The PDK used here is IHP SG13G2 with a modified .lib file: the timing, capacitance and power values were changed, while the .lef, .gds and wire RC files are unchanged. All results below are for the modified .lib, and differ from what the original PDK gives.

**src/rtl/uart_rx_fifo.sv**
```systemverilog
// 16x-oversampling 8N1 UART receiver feeding a small show-ahead FIFO.
// Optional 8E1 framing with even-parity check when UART_RX_PARITY_EN is defined.
module uart_rx_fifo #(
  parameter int CLK_FREQ   = 100_000_000,
  parameter int BAUD       = 9600,
  parameter int FIFO_DEPTH = 4
) (
  input  logic                          clk,
  input  logic                          rst_n,
  input  logic                          rx,
  input  logic                          rd_en,
  output logic [7:0]                    rd_data,
  output logic                          empty,
  output logic                          full,
  output logic [$clog2(FIFO_DEPTH):0]   count,
  output logic                          rx_done,
  output logic                          frame_err,
  output logic                          overflow,
  output logic                          parity_err
);

  localparam int DIV = CLK_FREQ / (BAUD * 16);
  localparam int TW  = (DIV > 1) ? $clog2(DIV) : 1;
  localparam int AW  = $clog2(FIFO_DEPTH);

  typedef enum logic [2:0] {
    ST_IDLE,
    ST_START,
    ST_DATA,
    ST_PARITY,
    ST_STOP
  } state_t;

  logic [TW-1:0] tick_cnt_reg;
  logic          tick;
  logic          rx_meta_reg;
  logic          rx_sync_reg;

  state_t        state_reg, state_next;
  logic [3:0]    samp_reg, samp_next;
  logic [2:0]    bit_reg, bit_next;
  logic [7:0]    shift_reg, shift_next;
  logic          sample_bit;
  logic          push_req;
  logic          frame_bad;
  logic          mid_tick, last_tick;

  logic [7:0]    mem [FIFO_DEPTH];
  logic [AW:0]   wr_ptr_reg, rd_ptr_reg;
  logic          do_push, do_pop;

  // Free-running baud tick; receiver phase is tracked by samp_reg instead
  assign tick = (tick_cnt_reg == TW'(DIV - 1));

  always_ff @(posedge clk or negedge rst_n) begin
    if (!rst_n) begin
      tick_cnt_reg <= '0;
    end else if (tick) begin
      tick_cnt_reg <= '0;
    end else begin
      tick_cnt_reg <= tick_cnt_reg + TW'(1);
    end
  end

  always_ff @(posedge clk or negedge rst_n) begin
    if (!rst_n) begin
      rx_meta_reg <= 1'b1;
      rx_sync_reg <= 1'b1;
    end else begin
      rx_meta_reg <= rx;
      rx_sync_reg <= rx_meta_reg;
    end
  end

  assign mid_tick  = tick && (samp_reg == 4'd7);
  assign last_tick = tick && (samp_reg == 4'd15);

`ifdef UART_RX_PARITY_EN
  logic par_reg;
  logic sample_par;
  logic par_bad;

  always_ff @(posedge clk or negedge rst_n) begin
    if (!rst_n) begin
      par_reg <= 1'b0;
    end else if (sample_par) begin
      par_reg <= rx_sync_reg;
    end
  end
`endif

  always_comb begin
    state_next = state_reg;
    samp_next  = samp_reg;
    bit_next   = bit_reg;
    sample_bit = 1'b0;
    push_req   = 1'b0;
    frame_bad  = 1'b0;
`ifdef UART_RX_PARITY_EN
    sample_par = 1'b0;
    par_bad    = 1'b0;
`endif
    case (state_reg)
      ST_IDLE: begin
        if (!rx_sync_reg) begin
          state_next = ST_START;
          samp_next  = 4'd0;
        end
      end
      ST_START: begin
        if (tick) samp_next = samp_reg + 4'd1;
        if (mid_tick) begin
          if (rx_sync_reg) begin
            state_next = ST_IDLE;
          end else begin
            state_next = ST_DATA;
            bit_next   = 3'd0;
            samp_next  = 4'd0;
          end
        end
      end
      ST_DATA: begin
        if (tick) samp_next = samp_reg + 4'd1;
        if (last_tick) begin
          sample_bit = 1'b1;
          if (bit_reg == 3'd7) begin
`ifdef UART_RX_PARITY_EN
            state_next = ST_PARITY;
`else
            state_next = ST_STOP;
`endif
          end else begin
            bit_next = bit_reg + 3'd1;
          end
        end
      end
`ifdef UART_RX_PARITY_EN
      ST_PARITY: begin
        if (tick) samp_next = samp_reg + 4'd1;
        if (last_tick) begin
          sample_par = 1'b1;
          state_next = ST_STOP;
        end
      end
`endif
      ST_STOP: begin
        if (tick) samp_next = samp_reg + 4'd1;
        if (last_tick) begin
          state_next = ST_IDLE;
          if (!rx_sync_reg) begin
            frame_bad = 1'b1;
`ifdef UART_RX_PARITY_EN
          end else if (^{par_reg, shift_reg}) begin
            par_bad = 1'b1;
`endif
          end else begin
            push_req = 1'b1;
          end
        end
      end
      default: state_next = ST_IDLE;
    endcase
  end

  always_ff @(posedge clk or negedge rst_n) begin
    if (!rst_n) begin
      state_reg <= ST_IDLE;
      samp_reg  <= 4'd0;
      bit_reg   <= 3'd0;
      shift_reg <= 8'd0;
    end else begin
      state_reg <= state_next;
      samp_reg  <= samp_next;
      bit_reg   <= bit_next;
      shift_reg <= shift_next;
    end
  end

  genvar gi;
  generate
    for (gi = 0; gi < 8; gi++) begin : g_shift
      assign shift_next[gi] = (sample_bit && (bit_reg == 3'(gi))) ? rx_sync_reg : shift_reg[gi];
    end
  endgenerate

  // A pop frees the slot a full-FIFO push needs in the same cycle
  assign do_pop  = rd_en && !empty;
  assign do_push = push_req && (!full || do_pop);

  assign count   = wr_ptr_reg - rd_ptr_reg;
  assign empty   = (count == '0);
  assign full    = (count == (AW + 1)'(FIFO_DEPTH));
  assign rd_data = empty ? 8'h00 : mem[rd_ptr_reg[AW-1:0]];

  always_ff @(posedge clk) begin
    if (do_push) begin
      mem[wr_ptr_reg[AW-1:0]] <= shift_reg;
    end
  end

  always_ff @(posedge clk or negedge rst_n) begin
    if (!rst_n) begin
      wr_ptr_reg <= '0;
      rd_ptr_reg <= '0;
      rx_done    <= 1'b0;
      frame_err  <= 1'b0;
      overflow   <= 1'b0;
    end else begin
      if (do_push) wr_ptr_reg <= wr_ptr_reg + (AW + 1)'(1);
      if (do_pop)  rd_ptr_reg <= rd_ptr_reg + (AW + 1)'(1);
      rx_done   <= do_push;
      frame_err <= frame_bad;
      overflow  <= push_req && !do_push;
    end
  end

`ifdef UART_RX_PARITY_EN
  always_ff @(posedge clk or negedge rst_n) begin
    if (!rst_n) begin
      parity_err <= 1'b0;
    end else begin
      parity_err <= par_bad;
    end
  end
`else
  assign parity_err = 1'b0;
`endif

endmodule

```
**config.mk**
```make
export PLATFORM = ihp-sg13g2
export DESIGN_NAME = uart_rx_fifo
export DESIGN_NICKNAME = d
export VERILOG_FILES = /design/src/rtl/uart_rx_fifo.sv
export SDC_FILE = /design/constraint.sdc
export NUM_CORES = 1
export LEC_CHECK = 0
export ABC_AREA = 1
export BUFFER_PORTS_ARGS = -buffer_cell sg13g2_buf_1
export CORE_MARGIN = 22
export CORE_UTILIZATION = 50
export DETAILED_ROUTE_END_ITERATION = 8
export LIB_FILES = /design/modified/sg13g2_stdcell_typ_1p20V_25C.lib
export PLACE_DENSITY = 0.76
export SYNTH_ARGS = -nofsm -noshare
export SYNTH_HDL_FRONTEND = slang
export SYNTH_SLANG_ARGS = --single-unit
export TNS_END_PERCENT = 1
```
**constraint.sdc**
```tcl
create_clock -name clk -period 1.14 [get_ports clk]
set_input_delay 0.171 -clock clk [delete_from_list [all_inputs] [get_ports clk]]
set_output_delay 0.171 -clock clk [all_outputs]
set_load 0.02 [all_outputs]
```
**ihp-sg13g2_excerpts/config.mk**
```make
# From ihp-sg13g2/config.mk (excerpt)
# A value set with ?= is a default, which the design's own settings replace.
export DONT_USE_CELLS += \
sg13g2_lgcp_1 \
sg13g2_sighold \
sg13g2_slgcp_1 \
sg13g2_dfrbp_2
export CORE_MARGIN ?= 17.5
export PLACE_DENSITY ?= 0.65
export MIN_ROUTING_LAYER    ?= Metal2
export MAX_ROUTING_LAYER    ?= Metal5
```
**ihp-sg13g2_excerpts/tech.lef**
```lef
# From ihp-sg13g2/lef/sg13g2_tech.lef (excerpt)
LAYER Metal2
  TYPE ROUTING ;
  DIRECTION VERTICAL ;
  PITCH 0.48 ;
  WIDTH 0.20 ;
END Metal2
LAYER Metal3
  TYPE ROUTING ;
  DIRECTION HORIZONTAL ;
  PITCH 0.42 ;
  WIDTH 0.20 ;
END Metal3
LAYER Metal4
  TYPE ROUTING ;
  DIRECTION VERTICAL ;
  PITCH 0.48 ;
  WIDTH 0.20 ;
END Metal4
LAYER Metal5
  TYPE ROUTING ;
  DIRECTION HORIZONTAL ;
  PITCH 0.42 ;
  WIDTH 0.20 ;
END Metal5
# From ihp-sg13g2/lef/sg13g2_stdcell.lef (excerpt)
SITE CoreSite
  CLASS CORE ;
  SIZE 0.48 BY 3.78 ;
END CoreSite
```
**ihp-sg13g2_excerpts/setRC.tcl**
```tcl
# From ihp-sg13g2/setRC.tcl (excerpt)
# kohm/um and pF/um, for estimates until the routed wires are extracted.
set_layer_rc -layer Metal2 -resistance 2.53519E-03 -capacitance 1.69121E-04
set_layer_rc -layer Metal3 -resistance 1.54329E-03 -capacitance 1.82832E-04
set_layer_rc -layer Metal4 -resistance 6.31424E-04 -capacitance 1.66454E-04
set_layer_rc -layer Metal5 -resistance 6.84051E-04 -capacitance 8.57431E-05
set_wire_rc -signal -resistance 2.07259E-03 -capacitance 1.73072E-04
set_wire_rc -clock -resistance 2.48603E-03 -capacitance 1.44812E-04
```
**ihp-sg13g2_excerpts/modified/cells.lib**
```liberty
/* modified .lib: these are not the original PDK's values */
/* An excerpt, not the whole library; the values are the modified ones that the flow read. Cells:
   for some kinds of gate, the type with the most total area after synthesis (run 1). Some cells of
   the worst setup path after synthesis (run 1) are included. Delay tables are given for some arcs
   of that path, cut to the rows and columns near its slews and loads. Where several tables fit an
   arc's edges, the slowest sets its delay; tables that set no delay on this path are left out.
   Further tables are examples, with their first few index points only. Other cells, attributes and
   tables are omitted. */
/* /design/modified/sg13g2_stdcell_typ_1p20V_25C.lib (modified) */
library (sg13g2_stdcell_typ_1p20V_25C) {
  delay_model : table_lookup;
  capacitive_load_unit (1,pf);
  leakage_power_unit : "1pW";
  time_unit : "1ns";
  voltage_unit : "1V";
  nom_voltage : 1.2;
  power_lut_template (POWER_7x7ds1) {
    variable_1 : input_transition_time;
    variable_2 : total_output_net_capacitance;
  }
  lu_table_template (TIMING_DELAY_7x7ds1) {
    variable_1 : input_net_transition;
    variable_2 : total_output_net_capacitance;
  }
  power_lut_template (passive_POWER_7x1ds1) {
    variable_1 : input_transition_time;
  }
  cell (sg13g2_a21oi_1) {
    area : 9.072;
    cell_leakage_power : 132.793;
    pin (Y) {
      direction : "output";
      function : "!((A1*A2)+B1)";
      max_capacitance : 0.3;
      timing () {
        related_pin : "A1";
        timing_sense : negative_unate;
        timing_type : combinational;
        cell_rise (TIMING_DELAY_7x7ds1) {
          index_1 ("0.0186, 0.0966, 0.174");
          index_2 ("0.001, 0.0234");
          values ( \
            "0.0304916, 0.116157", \
            "0.0472211, 0.137255", \
            "0.0563788, 0.154994" \
          );
        }
      }
    }
    pin (A1) {
      direction : "input";
      capacitance : 0.00253169;
      rise_capacitance : 0.00250817;
      fall_capacitance : 0.00255521;
    }
    pin (A2) {
      direction : "input";
      capacitance : 0.00256157;
      rise_capacitance : 0.00260049;
      fall_capacitance : 0.00252265;
    }
    pin (B1) {
      direction : "input";
      capacitance : 0.00241776;
      rise_capacitance : 0.00247699;
      fall_capacitance : 0.00235854;
    }
  }
  cell (sg13g2_buf_16) {
    area : 45.36;
    cell_leakage_power : 1343.83;
    pin (X) {
      direction : "output";
      function : "A";
      max_capacitance : 4.8;
      timing () {
        related_pin : "A";
        timing_sense : positive_unate;
        timing_type : combinational;
        cell_rise (TIMING_DELAY_7x7ds1) {
          index_1 ("0.0186, 0.0966");
          index_2 ("0.001, 0.3744");
          values ( \
            "0.0531711, 0.123445", \
            "0.0889295, 0.160337" \
          );
        }
      }
    }
    pin (A) {
      direction : "input";
      capacitance : 0.0160269;
      rise_capacitance : 0.0162957;
      fall_capacitance : 0.0157582;
    }
  }
  cell (sg13g2_dfrbpq_1) {
    area : 48.9888;
    cell_leakage_power : 479.885;
    pin (Q) {
      direction : "output";
      function : "IQ";
      max_capacitance : 0.3;
      timing () {
        related_pin : "CLK";
        timing_sense : non_unate;
        timing_type : rising_edge;
        cell_rise (TIMING_DELAY_7x7ds1) {
          index_1 ("0.0186, 0.0966");
          index_2 ("0.001, 0.0234");
          values ( \
            "0.156312, 0.221556", \
            "0.193883, 0.259702" \
          );
        }
      }
    }
    pin (CLK) {
      direction : "input";
      capacitance : 0.00279738;
      rise_capacitance : 0.00299904;
      fall_capacitance : 0.0025621;
      internal_power () {
        rise_power (passive_POWER_7x1ds1) {
          index_1 ("0.0186, 0.0966, 0.174");
          values ( \
            "0.0130352, 0.0125794, 0.0126105" \
          );
        }
      }
    }
    pin (D) {
      direction : "input";
      capacitance : 0.00143382;
      rise_capacitance : 0.00142363;
      fall_capacitance : 0.00144402;
    }
    pin (RESET_B) {
      direction : "input";
      capacitance : 0.00513753;
      rise_capacitance : 0.00514756;
      fall_capacitance : 0.00512916;
    }
    ff (IQ,IQN) {
      clear : "RESET_B'";
      clocked_on : "CLK";
      next_state : "D";
    }
  }
  cell (sg13g2_inv_1) {
    area : 5.4432;
    cell_leakage_power : 77.4939;
    pin (Y) {
      direction : "output";
      function : "!(A)";
      max_capacitance : 0.3;
      timing () {
        related_pin : "A";
        timing_sense : negative_unate;
        timing_type : combinational;
        cell_rise (TIMING_DELAY_7x7ds1) {
          index_1 ("0.0186, 0.0966");
          index_2 ("0.001, 0.0234");
          values ( \
            "0.0106936, 0.0441464", \
            "0.0207134, 0.0662371" \
          );
        }
      }
    }
    pin (A) {
      direction : "input";
      capacitance : 0.00260938;
      rise_capacitance : 0.00265647;
      fall_capacitance : 0.0025623;
    }
  }
  cell (sg13g2_nand2_1) {
    area : 7.2576;
    cell_leakage_power : 87.7452;
    pin (Y) {
      direction : "output";
      function : "!(A*B)";
      max_capacitance : 0.3;
      timing () {
        related_pin : "B";
        timing_sense : negative_unate;
        timing_type : combinational;
        cell_rise (TIMING_DELAY_7x7ds1) {
          index_1 ("0.0186, 0.0966, 0.174");
          index_2 ("0.001, 0.0234, 0.039");
          values ( \
            "0.0201241, 0.0685801, 0.101487", \
            "0.0396998, 0.101439, 0.13529", \
            "0.0501128, 0.127756, 0.165264" \
          );
        }
      }
      internal_power () {
        related_pin : "B";
        rise_power (POWER_7x7ds1) {
          index_1 ("0.0186, 0.0966");
          index_2 ("0.001, 0.0234, 0.039");
          values ( \
            "0.00147698, 0.00158869, 0.00157", \
            "0.00136147, 0.00148561, 0.00148955" \
          );
        }
      }
    }
    pin (A) {
      direction : "input";
      capacitance : 0.00242418;
      rise_capacitance : 0.00245922;
      fall_capacitance : 0.00238914;
    }
    pin (B) {
      direction : "input";
      capacitance : 0.00250162;
      rise_capacitance : 0.00260067;
      fall_capacitance : 0.00240257;
    }
  }
  cell (sg13g2_nor2_1) {
    area : 7.2576;
    cell_leakage_power : 108.63;
    pin (Y) {
      direction : "output";
      function : "!(A+B)";
      max_capacitance : 0.3;
      internal_power () {
        related_pin : "B";
        rise_power (POWER_7x7ds1) {
          index_1 ("0.0186, 0.0966, 0.174");
          index_2 ("0.001, 0.0234, 0.039");
          values ( \
            "0.00249055, 0.00295639, 0.00295918", \
            "0.00239755, 0.00267397, 0.00271358", \
            "0.00256935, 0.00264931, 0.00267054" \
          );
        }
      }
    }
    pin (A) {
      direction : "input";
      capacitance : 0.00234132;
      rise_capacitance : 0.00231938;
      fall_capacitance : 0.00236327;
    }
    pin (B) {
      direction : "input";
      capacitance : 0.00224768;
      rise_capacitance : 0.00230443;
      fall_capacitance : 0.00219091;
    }
  }
  cell (sg13g2_nor2_2) {
    area : 10.8864;
    pin (Y) {
      direction : "output";
      function : "!(A+B)";
      max_capacitance : 0.3;
      timing () {
        related_pin : "B";
        timing_sense : negative_unate;
        timing_type : combinational;
        cell_rise (TIMING_DELAY_7x7ds1) {
          index_1 ("0.0186, 0.0966");
          index_2 ("0.001, 0.0234");
          values ( \
            "0.0211214, 0.0675357", \
            "0.0350777, 0.0906046" \
          );
        }
      }
    }
    pin (A) {
      direction : "input";
      capacitance : 0.00446856;
      rise_capacitance : 0.00443335;
      fall_capacitance : 0.00450376;
    }
    pin (B) {
      direction : "input";
      capacitance : 0.00431533;
      rise_capacitance : 0.00442836;
      fall_capacitance : 0.00420228;
    }
  }
  cell (sg13g2_o21ai_1) {
    area : 9.072;
    cell_leakage_power : 84.8488;
    pin (Y) {
      direction : "output";
      function : "!((A1+A2)*B1)";
      max_capacitance : 0.3;
      timing () {
        related_pin : "A1";
        timing_sense : negative_unate;
        timing_type : combinational;
        cell_rise (TIMING_DELAY_7x7ds1) {
          index_1 ("0.0186, 0.0966");
          index_2 ("0.001, 0.0234, 0.039");
          values ( \
            "0.0367628, 0.122995, 0.182041", \
            "0.0524416, 0.140818, 0.20002" \
          );
        }
      }
    }
    pin (A1) {
      direction : "input";
      capacitance : 0.00370871;
      rise_capacitance : 0.0038106;
      fall_capacitance : 0.00360681;
    }
    pin (A2) {
      direction : "input";
      capacitance : 0.00367466;
      rise_capacitance : 0.00388029;
      fall_capacitance : 0.00346903;
    }
    pin (B1) {
      direction : "input";
      capacitance : 0.00353059;
      rise_capacitance : 0.00362958;
      fall_capacitance : 0.0034316;
    }
  }
  cell (sg13g2_or2_1) {
    area : 9.072;
    cell_leakage_power : 83.8734;
    pin (X) {
      direction : "output";
      function : "(A+B)";
      max_capacitance : 0.3;
      timing () {
        related_pin : "A";
        timing_sense : positive_unate;
        timing_type : combinational;
        cell_rise (TIMING_DELAY_7x7ds1) {
          index_1 ("0.0186, 0.0966");
          index_2 ("0.001, 0.0234");
          values ( \
            "0.032129, 0.0697344", \
            "0.0533123, 0.091216" \
          );
        }
      }
    }
    pin (A) {
      direction : "input";
      capacitance : 0.00209844;
      rise_capacitance : 0.00209041;
      fall_capacitance : 0.00210646;
    }
    pin (B) {
      direction : "input";
      capacitance : 0.00195255;
      rise_capacitance : 0.00199662;
      fall_capacitance : 0.00190848;
    }
  }
  cell (sg13g2_tiehi) {
    area : 7.2576;
    cell_leakage_power : 34.8397;
    pin (L_HI) {
      direction : "output";
      function : "1";
    }
  }
  cell (sg13g2_xnor2_1) {
    area : 14.5152;
    cell_leakage_power : 257.092;
    pin (Y) {
      direction : "output";
      function : "!(A^B)";
      max_capacitance : 0.3;
    }
    pin (A) {
      direction : "input";
      capacitance : 0.00500339;
      rise_capacitance : 0.00503293;
      fall_capacitance : 0.00497385;
    }
    pin (B) {
      direction : "input";
      capacitance : 0.0045286;
      rise_capacitance : 0.00454755;
      fall_capacitance : 0.00450964;
    }
  }
  cell (sg13g2_xor2_1) {
    area : 14.5152;
    pin (X) {
      direction : "output";
      function : "(A^B)";
      max_capacitance : 0.3;
      timing () {
        related_pin : "B";
        timing_sense : positive_unate;
        timing_type : combinational;
        when : "!A";
        cell_rise (TIMING_DELAY_7x7ds1) {
          index_1 ("0.0966, 0.174");
          index_2 ("0.0234, 0.039, 0.0648");
          values ( \
            "0.194206, 0.267696, 0.389474", \
            "0.211727, 0.285209, 0.406977" \
          );
        }
      }
    }
    pin (A) {
      direction : "input";
      capacitance : 0.00511329;
      rise_capacitance : 0.00517415;
      fall_capacitance : 0.00505242;
    }
    pin (B) {
      direction : "input";
      capacitance : 0.00457069;
      rise_capacitance : 0.00464293;
      fall_capacitance : 0.00449846;
    }
  }
}
```
# results with the modified .lib
; ---- Word level (Yosys, flattened, before mapping)
; Memory sizes are Yosys's and may differ from the RTL's.
; Index checks and enable logic that the tools add are counted.
; Widths: inputs -> output; s select.
[op_classes]
eq_ne = 21
mux = 29
n_addsub = 6
n_reduce_logical = 26
[ops]
columns = cell, count
row1 = $mux 3, 9
row2 = $eq 3x3->1 const B, 6
row3 = $mux 4, 4
row4 = $ne 2x2->1 const B, 7
row5 = $logic_and 1x1->1, 13
row6 = $pmux 3 s4, 1
row7 = $pmux 4 s3, 1
row8 = $add 10x1->10 const B, 1
row9 = $eq 10x10->1 const B, 1
row10 = $mux 1, 10
row11 = $mux 10, 1
row12 = $reduce_and 5->1, 2
row13 = $add 3x1->3 const B, 3
row14 = $eq 3x2->1 const B, 3
row15 = $logic_not 3->1, 3
row16 = $mux 8, 1
row17 = $eq 3x1->1 const B, 2
row18 = $pmux 3 s2, 1
row19 = $add 4x1->4 const B, 1
row20 = $eq 4x3->1 const B, 1
row21 = $eq 4x4->1 const B, 1
row22 = $logic_not 1->1, 3
row23 = $reduce_bool 3->1, 1
row24 = $sub 3x3->3, 1
row25 = 5 further kinds, 5
[totals]
ramBits = 32
mem_count = 1
out_inout_bits = 17
register_bits = 39
word_cells = 102
input_bits = 4
[memory_table]
columns = name, depth, width, read_ports, rd_clocked_by_memory_dff, write_ports, line
row1 = mem, 4, 8, 1, 0, 1, 48  ; logic [7:0] mem [FIFO_DEPTH];

; ---- Depth between registers and ports, before layout
; Gate-level depths: netlist (run 1).
[depth]
ltp_word = 8
mapped_depth = 12
depth_no_buf = 11

; ---- Worst setup path after synthesis (run 1)
; No wires, ideal clock.
[synth_timing]
path_type = reg2reg
from = register wr_ptr_reg[0]
to = memory mem[0][7]
path_slack_ns = 0.270
setup_time_ns = 0.115
n_path_buf = 2
required_time_ns = 1.025
stages_incl_launch_ff = 10
t_arrival_ns = 0.755
period_less_slack_ns = 0.870
path_cell_list = dfrbpq_1 > xor2_1 > nor2b_2 > inv_1 > nor3_2 > nor2_2 > buf_8 > buf_16 > nand3_1 > nand2_1
[synth_via]
elab_chain_len = 8
word_cells_on_any_way = 10
cone_classes = add/sub: 1 / eq/ne: 1 / mux: 2 / reduce/logical: 6
[synth_rtl]
columns = item, line
row1 = from (decl), 49  ; logic [AW:0] wr_ptr_reg, rd_ptr_reg;
row2 = from (signal assigned), 209  ; if (do_push) wr_ptr_reg <= wr_ptr_reg + (AW + 1)'(1);
row3 = $sub 3x3->3 *, 190  ; assign count = wr_ptr_reg - rd_ptr_reg;
row4 = via count[0], 15  ; output logic [$clog2(FIFO_DEPTH):0] count,
row5 = $logic_not 3->1, 191  ; assign empty = (count == '0);
row6 = $logic_not 1->1, 187  ; assign do_pop = rd_en && !empty;
row7 = $logic_and 1x1->1, 187
row8 = $logic_or 1x1->1 *, 188  ; assign do_push = push_req && (!full || do_pop);
row9 = $logic_and 1x1->1 *, 188
row10 = $mux 1 *, 196  ; if (do_push) begin
row11 = $mux 1 (not written as such) *, 197  ; mem[wr_ptr_reg[AW-1:0]] <= shift_reg;
row12 = to (decl), 48
; Mark *: on every way through the listed nets, which the timed path passes. The rest lies on a longest branch.

; ---- Worst setup path after layout (run 1)
[layout_timing]
from = register rd_ptr_reg[0]
to = output port rd_data[3]
[layout_via]
elab_chain_len = 3
word_cells_on_any_way = 4
cone_classes = add/sub: 1 / mux: 1 / reduce/logical: 1 / memory: 1
[layout_rtl]
columns = item, line
row1 = from (decl), 49
row2 = from (signal assigned), 210  ; if (do_pop) rd_ptr_reg <= rd_ptr_reg + (AW + 1)'(1);
row3 = $sub 3x3->3, 190
row4 = $logic_not 3->1, 191
row5 = $mux 8 *, 193  ; assign rd_data = empty ? 8'h00 : mem[rd_ptr_reg[AW-1:0]];
row6 = to (decl), 12  ; output logic [7:0] rd_data,
; Every way passes the cells marked *; elsewhere a longest branch is shown, timed or not.

; ---- Cells and area after synthesis (run 1), for the excerpt's cell types
[synth_cells_by_type]
columns = lib_cell, count, area_um2
row1 = dfrbpq_1, 71, 3478.2
row2 = nand2_1, 88, 638.7
row3 = nor2_1, 69, 500.8
row4 = inv_1, 52, 283.0
row5 = a21oi_1, 28, 254.0
row6 = buf_16, 3, 136.1
row7 = nor2_2, 11, 119.8
row8 = o21ai_1, 12, 108.9
row9 = xnor2_1, 5, 72.6
row10 = xor2_1, 2, 29.0
row11 = or2_1, 1, 9.1
row12 = tiehi, 1, 7.3
row13 = other types (16), 102, 1019.7
row14 = all cells, 445, 6657.0

; ---- Cell delays on the worst setup path before layout (run 1)
; No wires, ideal clock.
[synth_path_start]
path_type = reg2reg
launch_clk_at_ns = 0.0000
[synth_path_arcs]
columns = lib_cell, pins, edge_in_out, input_transition_ns, load_pF, arc_delay_ns
row1 = dfrbpq_1, CLK -> Q, rise -> rise, 0.0000, 0.0229, 0.2111
row2 = xor2_1, B -> X, rise -> rise, 0.1013, 0.0245, 0.2004
row3 = nor2b_2, A -> Y, rise -> fall, 0.1870, 0.0074, 0.0448
row4 = inv_1, A -> Y, fall -> rise, 0.0322, 0.0068, 0.0216
row5 = nor3_2, B -> Y, rise -> fall, 0.0197, 0.0064, 0.0222
row6 = nor2_2, B -> Y, fall -> rise, 0.0186, 0.0082, 0.0360
row7 = buf_8, A -> X, rise -> rise, 0.0386, 0.0611, 0.0847
row8 = buf_16, A -> X, rise -> rise, 0.0420, 0.0245, 0.0683
row9 = nand3_1, A -> Y, rise -> fall, 0.0202, 0.0024, 0.0403
row10 = nand2_1, B -> Y, fall -> rise, 0.0380, 0.0014, 0.0260
[synth_capture]
t_arrival_ns = 0.7553
required_time_ns = 1.0251
path_slack_ns = 0.2698

# results with the modified .lib
==> qor.yml, run 1 <==
floorplan:
  nWellTaps: 0
  rows: 30
  pin_count: 21
  core_area_um2: 13060
  die_width_um: 159.4
  die_area_um2: 25400
  chipHeight_um: 159.4
  start_util_pct: 50.96
cts:
  clkSinkCount: 71
  clockBufferDepth: 2
  path_clk_slew_ns: 0.03
  cts_made_buffers: 17
  clkLatencyLatePin_ns: 0.31
  root_buffer: "buf_4"
  cts_htree_levels: 4
  cts_tree: "done"
timing:
  max_freq_mhz: 881.5
  setup_viol: 0
  skew_ns: 0.004617
  finalHoldViolCount: 0
  drv_fanout: 1
  post-route-period-util_pct: 99.52
  rsz0062_at_grt: "true"
  tightestPinTransition_ns: 0.2161
  min_period_ns: 1.134
  slew_headroom_pct: 91.38
  slew_viol_final: 0
global_routing:
  grt_pass1_vias: 3076
  grt_antenna_before_repair: 0
  grt_use_total_pct: 5.906
  grt_overflow: 0
  grt_pass1_wl_um: 17490
  grt_max_degree: 17
setup_path:
  path_max_fanout: 8
  cp.required_ns: 0.97
  crit_start: "rd_ptr_reg[0]"
  worst-setup-path-type: "register to primary output"
  worst_setup_path_end_kind: "primary output"
  start_kind: "register"
  r2r-start: "rd_ptr_reg[0]"
  arrival_ns: 0.96
placement:
  dpl-instance-area_um2: 6969
  place_inst: 509
  gp_congestion: 0.4960
  io_buffers: 19
  hpwl_um: 8020
route:
  drc_errors: 0
  vias_per_cell: 5.459
  route.vias.total: 2986
  drtIter0Drc: 115
  routed_wl_um: 10580
  final_antenna_net_count: 0
  drt-pass1-iter-count: 4
  wl_per_cell_um: 19.35
hold_path:
  hold_path_startpoint: "rd_en"
  hold_class: "primary input to register"
yosys:
  ys_ff_latch: 71
  synth.avg_cell_area_um2: 14.96
  ys_types: 28
  netlist_instances: 445
  ys_seq_area_share_pct: 52.25
  yosysWarnings: 1
  synth_area_um2: 6657
power_and_ir_drop:
  leakage_nw: 263.1
  ir_worst_vdd_uv: 18310
  p_per_area_nw_per_um2: 1023
  power_mw: 8.009
layout:
  diodes: 0
  largest_register_ffs: 32
  final_cell_area_um2: 7829
  final_cell_count_no_fill: 547
  area_growth_pct: 17.61
  final_layout_size_suffix_gt1_share_pct: 15.17
  final_nets: 544
status:
  violations: "fanout limit"
  status: "finished, violations left"
job:
  drv_cap: 0
-- kinds of logic after synthesis --
group | count (synthesis) | share of synthesized area [%]
flip-flops | 71 | 52.25
buffers and inverters | 68 | 8.395
other | 2 | 0.2180
XOR/XNOR | 7 | 1.526
AO/OA/AOI/OAI | 48 | 7.195
AND/OR/NAND/NOR | 249 | 30.42
-- where the power goes --
| group | switching (mW) | internal, mW |
|---|---|---|
| Clock | 0.667 | 1.12 |
| Sequential | 0.0722 | 4.24 |
| Combinational | 1.01 | 0.897 |
| Total | 1.75 | 6.26 |
-- final cells by class --
| class | instances | area, µm² |
|---|---|---|
| Clock buffer | 17 | 391.9 |
| Clock inverter | 9 | 48.99 |
| Fill cell | 694 | 5235 |
| Inverter | 55 | 315.7 |
| Multi-Input combinational cell | 304 | 2676 |
| Sequential cell | 71 | 3485 |
| Tie cell | 33 | 239.5 |
| Timing Repair Buffer | 58 | 671.3 |
-- final timing paths --
| kind | cells after the start | endpoint | slack, ns |
|---|---|---|---|
| worst max-delay path | 8 | rd_data[3] | 0.006 |
| worst min register to register | 0 | rx_sync_reg | 0.20 |
| min in group asynchronous | 1 | frame_err | 0.15 |
| worst min-delay path | 3 | rd_ptr_reg[1] | 0.06 |
| max in group asynchronous | 3 | shift_reg[3] | 0.67 |
| worst max register to register | 9 | mem[1][3] | 0.11 |
-- routing by layer --
metal | vias up | wire, µm | GRT usage (%)
Metal4 | 0 | 245 | 0
Metal1 | 1645 | - | -
Metal2 | 1294 | 5858 | 14.85
Metal5 | - | 0 | 0
Metal3 | 47 | 4479 | 9.421
-- cell usage in the layout, fill, tap and decap left out, types with 12 or more instances in the layout --
| cell type | instances |
|---|---|
| nor2_1 | 54 |
| nor3_1 | 22 |
| dfrbpq_1 | 67 |
| o21ai_1 | 12 |
| tiehi | 32 |
| buf_8 | 27 |
| nand3_1 | 43 |
| nor2_2 | 26 |
| inv_1 | 59 |
| a21oi_1 | 27 |
| nand2_1 | 87 |
| buf_1 | 35 |
-- critical path, stage by stage, from the launching register on --
cell,delay (ns)
dfrbpq_2,0.20
buf_2,0.07
xor2_1,0.10
nor2b_2,0.03
nand2_2,0.03
inv_2,0.02
buf_16,0.07
nor2_1,0.04
buf_2,0.09
-- synth_stat cells --
library cell,count,area [µm²]
nand3_1,43,390.1
nor3_1,23,208.7
or2_1,1,9.072
nand2b_1,1,9.072
nor2b_2,1,12.70
nor2b_1,6,54.43
buf_16,3,136.1
dfrbpq_1,71,3478
tiehi,1,7.258
buf_8,1,23.59
a21oi_1,28,254.0
nand2_2,2,21.77
inv_2,2,14.52
nand2_1,88,638.7
nor2_1,69,500.8
nor3_2,3,48.99
o21ai_1,12,108.9
buf_4,3,43.55
inv_1,52,283.0
nor2_2,11,119.8
a221oi_1,8,116.1
buf_2,2,18.14
xnor2_1,5,72.58
nor4_1,1,10.89
tielo,1,7.258
inv_4,1,10.89
xor2_1,2,29.03
buf_1,4,29.03
-- through the flow --
stage	setup TNS, ns	hold WS [ns]	util, %	worst slack, ns
detailed placement	0	0.1967	53.35	0.1177
global placement	0	0.1881	53.35	0.1450
finish	0	0.05861	59.93	0.005525
global route	-0.5090	0.03688	59.93	-0.06695
floorplan	0	0.1836	-	0.2698
CTS	-0.005874	0.03140	58.31	-0.002949
-- what timing repair did --
item	CTS	global route
setup buffers	10	2
hold endpoints to repair	1	0
setup endpoints to repair	9	20
pin swaps	2	3
hold buffers	1	0
resized for setup	37	25
Power figures use the tool's default switching activity.
==> inputs of run 2 (changes only) <==
- GPL_TIMING_DRIVEN: default -> 0
- PLACE_DENSITY: 0.76 -> default
- PLACE_DENSITY_LB_ADDON: default -> 0.3
- TNS_END_PERCENT: 1 -> 100
# results with the modified .lib
==> qor.yml, run 2 (synthesized netlist as in run 1, its figures left out) <==
route:
  wl_metal2_um: 7404  # was 5858 µm
  route.vias.total: 3297  # was 2,986
  final_antenna_net_count: 0  # unchanged
  vias_per_cell: 5.825  # was 5.459
  drt-pass1-iter-count: 4  # unchanged
  wl_metal3_um: 5062  # was 4479 µm
  routed_wl_um: 13200  # was 10,580 µm
  drtIter0Drc: 210  # was 115
  wl_per_cell_um: 23.32  # was 19.35 µm
  drc_errors: 0  # unchanged
  wl_metal4_um: 702  # was 245 µm
status:
  status: "finished, violations left"  # unchanged
  violations: "fanout limit, setup timing"  # was fanout limit
floorplan:
  die_area_um2: 25400  # unchanged
  nWellTaps: 0  # unchanged
  rows: 30  # unchanged
  start_util_pct: 50.96  # unchanged
  pin_count: 21  # unchanged
  chipHeight_um: 159.4  # unchanged
  die_width_um: 159.4  # unchanged
  core_area_um2: 13060  # unchanged
layout:
  final_cell_mix: "86 x nand2_1, 67 x dfrbpq_1, 59 x inv_1, 58 x nor2_1, 43 x nand3_1"  # was 87 x nand2_1, 67 x dfrbpq_1, 59 x inv_1, 54 x nor2_1, 43 x nand3_1
  diodes: 0  # unchanged
  largest_register_ffs: 32  # unchanged
  final_common_cell: "nand2_1"  # unchanged
  final_cell_area_um2: 8341  # was 7829 µm²
  final_layout_size_suffix_gt1_share_pct: 17.67  # was 15.17%
  final_nets: 563  # was 544
  fillCellCount: 648  # was 694
  area_growth_pct: 25.29  # was 17.61%
setup_path:
  worst_setup_path_end_kind: "primary output"  # unchanged
  path_max_fanout: 5  # was 8
  r2r_end: "mem[3][7]"  # was mem[1][3]
  ff2ff_setup_slack_ns: 0.05  # was 0.11 ns
  crit_path_end: "rd_data[7]"  # was rd_data[3]
  reg2reg_depth: 9  # unchanged
  worst-setup-path-type: "register to primary output"  # unchanged
  cp.required_ns: 0.97  # about the same
  arrival_ns: 1.00  # was 0.96 ns
  start_kind: "register"  # unchanged
  crit_start: "rd_ptr_reg[0]"  # unchanged
  r2r-start: "wr_ptr_reg[0]"  # was rd_ptr_reg[0]
hold_path:
  hold_class: "primary input to register"  # unchanged
placement:
  hpwl_um: 9350  # was 8020 µm
  pre_cts_ws_ns: -0.1475  # was 0.1177 ns
  gp_congestion: 0.4919  # was 0.4960
  io_buffers: 19  # unchanged
  dpl-instance-area_um2: 7180  # was 6969 µm²
timing:
  drv_fanout: 1  # unchanged
  slew_viol_final: 0  # unchanged
  rsz0062_at_grt: "true"  # unchanged
  min_period_ns: 1.173  # was 1.134 ns
  fin_hold_ws_ns: 0.07199  # was 0.05861 ns
  post-route-period-util_pct: 102.9  # was 99.52%
  setup_viol: 7  # was 0
  setup_ws_ns: -0.03328  # was 0.005525 ns
  finalHoldViolCount: 0  # unchanged
  tightestPinTransition_ns: 0.2223  # was 0.2161 ns
  max_freq_mhz: 852.3  # was 881.5 MHz
  slew_headroom_pct: 91.13  # was 91.38%
  skew_ns: 0.005554  # was 0.004617 ns
power_and_ir_drop:
  ir_worst_vdd_uv: 16600  # was 18,310 µV
  p_per_area_nw_per_um2: 1013  # was 1023 nW/µm²
  leakage_nw: 260.5  # was 263.1 nW
cts:
  cts_htree_levels: 4  # unchanged
  cts_made_buffers: 17  # unchanged
  clkLatencyLatePin_ns: 0.31  # about the same
  root_buffer: "buf_4"  # unchanged
  cts_tree: "done"  # unchanged
  clockBufferDepth: 2  # unchanged
  path_clk_slew_ns: 0.03  # about the same
  clkSinkCount: 71  # unchanged
global_routing:
  grt_pass1_wl_um: 20960  # was 17,490 µm
  grt_antenna_before_repair: 0  # unchanged
  grt_max_degree: 17  # unchanged
  grt_pass1_vias: 3329  # was 3,076
  grt_use_total_pct: 7.194  # was 5.906%
  grt_overflow: 0  # unchanged
job:
  drv_cap: 0  # unchanged
==> run 2: changes by cell type in the layout (fill, tap and decap cells not counted), moves of 4 or more <==
| cell | change |
|---|---|
| buf_16 | +6 |
| buf_4 | +8 |
| nor2_2 | -4 |
| buf_2 | -4 |
| a21oi_1 | -5 |
| buf_8 | +5 |
| nor2_1 | +4 |
| a21oi_2 | +5 |
| buf_1 | +4 |
==> run 2: per-layer routing <==
| metal | vias up | track usage [%] | share of wire [%] |
|---|---|---|---|
| Metal3 | 89 | 9.949 | 38 |
| Metal2 | 1511 | 19.67 | 56 |
| Metal5 | - | 0 | 0.23 |
| Metal1 | 1694 | - | - |
| Metal4 | 3 | 0.4283 | 5.3 |
==> run 2: timing repair <==
action	in CTS	in global routing
hold buffers	1	0
pin swaps	17	10
gates resized for setup	67	17
setup buffers	18	6
hold endpoints to repair	1	0
endpoints found under the setup margin	12	39
==> run 2: cell type report <==
| class | count | area [µm²] | share of cell area [%] |
|---|---|---|---|
| Buffer | 12 | 310.3 | 3.720 |
| Clock buffer | 17 | 391.9 | 4.699 |
| Clock inverter | 9 | 48.99 | 0.5873 |
| Inverter | 55 | 312.1 | 3.742 |
| Multi-Input combinational cell | 304 | 2693 | 32.28 |
| Sequential cell | 71 | 3485 | 41.79 |
| Tie cell | 33 | 239.5 | 2.871 |
| Timing Repair Buffer | 65 | 860.0 | 10.31 |
==> run 2: worst max-delay path, stage by stage, from the launching register on <==
cell	delay, ns
dfrbpq_2	0.19
buf_8	0.08
buf_16	0.07
buf_4	0.08
o21ai_1	0.06
a21oi_2	0.03
a221oi_1	0.07
nor2_1	0.04
buf_2	0.09
==> run 2: where the power goes <==
part	internal (mW)	switching, mW
combinational	1.19	1.16
sequential	4.24	0.0733
clock	1.12	0.672
==> run 2: per-stage QoR <==
| step | setup TNS, ns | std cells | util, % | power, mW |
|---|---|---|---|---|
| after floorplan | 0 | 476 | - | 5.315 |
| after global placement | -6.371 | 495 | 53.74 | 5.680 |
| after detailed placement | -0.7913 | 517 | 54.96 | 5.789 |
| after CTS | -0.1472 | 561 | 62.76 | 8.383 |
| after global routing | -1.115 | 566 | 63.85 | 8.800 |
| final | -0.1025 | 566 | 63.85 | 8.446 |
==> run 2: worst min-delay path by stage <==
stage,depth (start not counted),endpoint,slack [ns],start
after floorplan,0,rx_sync_reg,0.18,rx_meta_reg
after global placement,0,rx_sync_reg,0.18,rx_meta_reg
after detailed placement,0,rx_sync_reg,0.19,rx_meta_reg
after CTS,3,rd_ptr_reg[1],0.05,rd_en
after global routing,3,rd_ptr_reg[1],0.06,rd_en
final,3,rd_ptr_reg[1],0.07,rd_en
==> inputs of run 3 (changes only) <==
- CTS_BUF_LIST: default -> sg13g2_buf_2
- HOLD_SLACK_MARGIN: default -> 0.12
# results with the modified .lib
==> qor.yml, run 3 (synthesized netlist as in run 1, its figures left out) <==
layout:
  final_nets: 567  # was 563
  final_common_cell: "nand2_1"  # unchanged
  fillCellCount: 656  # was 648
  largest_register_ffs: 32  # unchanged
  final_cell_mix: "87 x nand2_1, 67 x dfrbpq_1, 59 x inv_1, 57 x nor2_1, 43 x nand3_1"  # was 86 x nand2_1, 67 x dfrbpq_1, 59 x inv_1, 58 x nor2_1, 43 x nand3_1
  diodes: 0  # unchanged
  final_cell_count_no_fill: 570  # was 566
  final_layout_size_suffix_gt1_share_pct: 17.89  # was 17.67%
  postLayoutCoreUtil_pct: 62.83  # was 63.85%
  final_cell_area_um2: 8208  # was 8341 µm²
  area_growth_pct: 23.30  # was 25.29%
route:
  final_antenna_net_count: 0  # unchanged
  vias_per_cell: 5.916  # was 5.825
  wl_per_cell_um: 23.34  # was 23.32 µm
  route.vias.total: 3372  # was 3,297
  drtIter0Drc: 268  # was 210
  drc_errors: 0  # unchanged
  drt-pass1-iter-count: 4  # unchanged
  routed_wl_um: 13300  # was 13,200 µm
timing:
  rsz0062_at_grt: "true"  # unchanged
  tightestPinTransition_ns: 0.2208  # was 0.2223 ns
  post-route-period-util_pct: 104.5  # was 102.9%
  finalHoldViolCount: 0  # unchanged
  setup_ws_ns: -0.05166  # was -0.03328 ns
  max_freq_mhz: 839.2  # was 852.3 MHz
  setup_viol: 10  # was 7
  skew_ns: 0.02211  # was 0.005554 ns
  slew_viol_final: 0  # unchanged
  min_period_ns: 1.192  # was 1.173 ns
  slew_headroom_pct: 91.19  # was 91.13%
  drv_fanout: 1  # unchanged
global_routing:
  grt_pass1_vias: 3305  # was 3,329
  grt_pass1_wl_um: 20820  # was 20,960 µm
  grtUsagemetal2_pct: 19.90  # was 19.67%
  gr-max-usage-layer: "Metal2"  # unchanged
  grt_max_degree: 17  # unchanged
  metal4_usage_pct: 0.5354  # was 0.4283%
  grt_antenna_before_repair: 0  # unchanged
  grt_use_metal3_pct: 9.610  # was 9.949%
  grt_overflow: 0  # unchanged
  grt_use_total_pct: 7.170  # was 7.194%
floorplan:
  chipHeight_um: 159.4  # unchanged
  rows: 30  # unchanged
  die_area_um2: 25400  # unchanged
  pin_count: 21  # unchanged
  nWellTaps: 0  # unchanged
  core_area_um2: 13060  # unchanged
  die_width_um: 159.4  # unchanged
  start_util_pct: 50.96  # unchanged
placement:
  gp_congestion: 0.4919  # unchanged
  pre_cts_ws_ns: -0.1475  # unchanged
  io_buffers: 19  # unchanged
  hpwl_um: 9350  # unchanged
  dpl-instance-area_um2: 7180  # unchanged
  place_inst: 517  # unchanged
cts:
  cts_made_buffers: 17  # unchanged
  clkLatencyLatePin_ns: 0.32  # was 0.31 ns
  root_buffer: "buf_2"  # was buf_4
  cts_htree_levels: 4  # unchanged
  cts_tree: "done"  # unchanged
  clockBufferDepth: 2  # unchanged
  clkSinkCount: 71  # unchanged
  path_clk_slew_ns: 0.06  # was 0.03 ns
power_and_ir_drop:
  leakage_nw: 259.7  # was 260.5 nW
  p_per_area_nw_per_um2: 923.8  # was 1013 nW/µm²
  ir_worst_vdd_uv: 16340  # was 16,600 µV
setup_path:
  worst-setup-path-type: "register to primary output"  # unchanged
  cp_top_family: "buffers and inverters"  # unchanged
  cp.required_ns: 0.97  # about the same
  slowest_delay_ns: 0.21  # was 0.19 ns
  path_buf_inv: 4  # unchanged
  cp_cell_sequence: "buf_8, buf_16, buf_4, o21ai_1, a21oi_2, a221oi_1, nor2_2, buf_8"  # was buf_8, buf_16, buf_4, o21ai_1, a21oi_2, a221oi_1, nor2_1, buf_2
  start_kind: "register"  # unchanged
  arrival_ns: 1.02  # was 1.00 ns
  crit_path_frequent_cell: "buf_8"
  path_max_fanout: 5  # unchanged
  crit_path_top_delay_cell: "dfrbpq_2"  # unchanged
  worst_setup_path_end_kind: "primary output"  # unchanged
status:
  violations: "fanout limit, setup timing"  # unchanged
  status: "finished, violations left"  # unchanged
hold_path:
  hold_class: "register to register"  # was primary input to register
job:
  drv_cap: 0  # unchanged
==> run 3: area by class of cell <==
cell class / count / area, µm² / share of cell area (%)
Buffer: 10 / 281.2 / 3.426
Clock buffer: 17 / 154.2 / 1.879
Clock inverter: 9 / 48.99 / 0.5968
Inverter: 55 / 312.1 / 3.802
Multi-Input combinational cell: 304 / 2702 / 32.91
Sequential cell: 71 / 3485 / 42.46
Tie cell: 33 / 239.5 / 2.918
Timing Repair Buffer: 71 / 985.2 / 12.00
==> run 3: worst reg2reg max path, stage delays in order (launching register included) <==
cell      delay [ns]
dfrbpq_2        0.21
buf_1           0.07
xor2_1          0.12
nor2b_2         0.04
buf_1           0.07
inv_1           0.03
nor3_2          0.03
nor2_2          0.04
buf_8           0.09
buf_16          0.07
buf_4           0.09
nand3_1         0.07
nand2_1         0.05
==> run 3: routing by layer <==
| metal | up-vias | routed length [µm] |
|---|---|---|
| Metal1 | 1694 | - |
| Metal2 | 1515 | 6951 |
| Metal3 | 163 | 5100 |
| Metal4 | 0 | 1250 |
| Metal5 | - | 0 |
==> run 3: report_power, final <==
part,internal [mW],switching (mW),total (mW)
Sequential,4.21,0.0730,4.28
Combinational,1.24,1.16,2.40
Clock,0.326,0.578,0.904
==> run 3: final timing paths <==
kind,from,endpoint,slack [ns],cells after the start
min reg2reg,rx_meta_reg,rx_sync_reg,0.21,0
min,rx_meta_reg,rx_sync_reg,0.21,0
max in group asynchronous,rst_n,overflow,0.54,3
max,rd_ptr_reg[0],rd_data[7],-0.05,8
max reg2reg,wr_ptr_reg[0],mem[3][3],0.05,12
min in group asynchronous,rst_n,tick_cnt_reg[9],0.29,2
==> run 3: timing repair <==
item	4_1_cts	5_1_grt
resized for setup	71	23
pin swaps	19	12
setup endpoints to repair	19	38
hold buffers	2	0
endpoints found under the hold margin	6	0
setup buffers	21	10
==> run 3: per-stage QoR <==
step,hold WS [ns],setup TNS [ns],power [mW]
floorplan,0.1836,0,5.315
global placement,0.1847,-6.371,5.680
detailed placement,0.1883,-0.7913,5.789
CTS,0.2052,-0.2312,7.432
global route,0.2146,-1.354,7.920
finish,0.2055,-0.3055,7.583
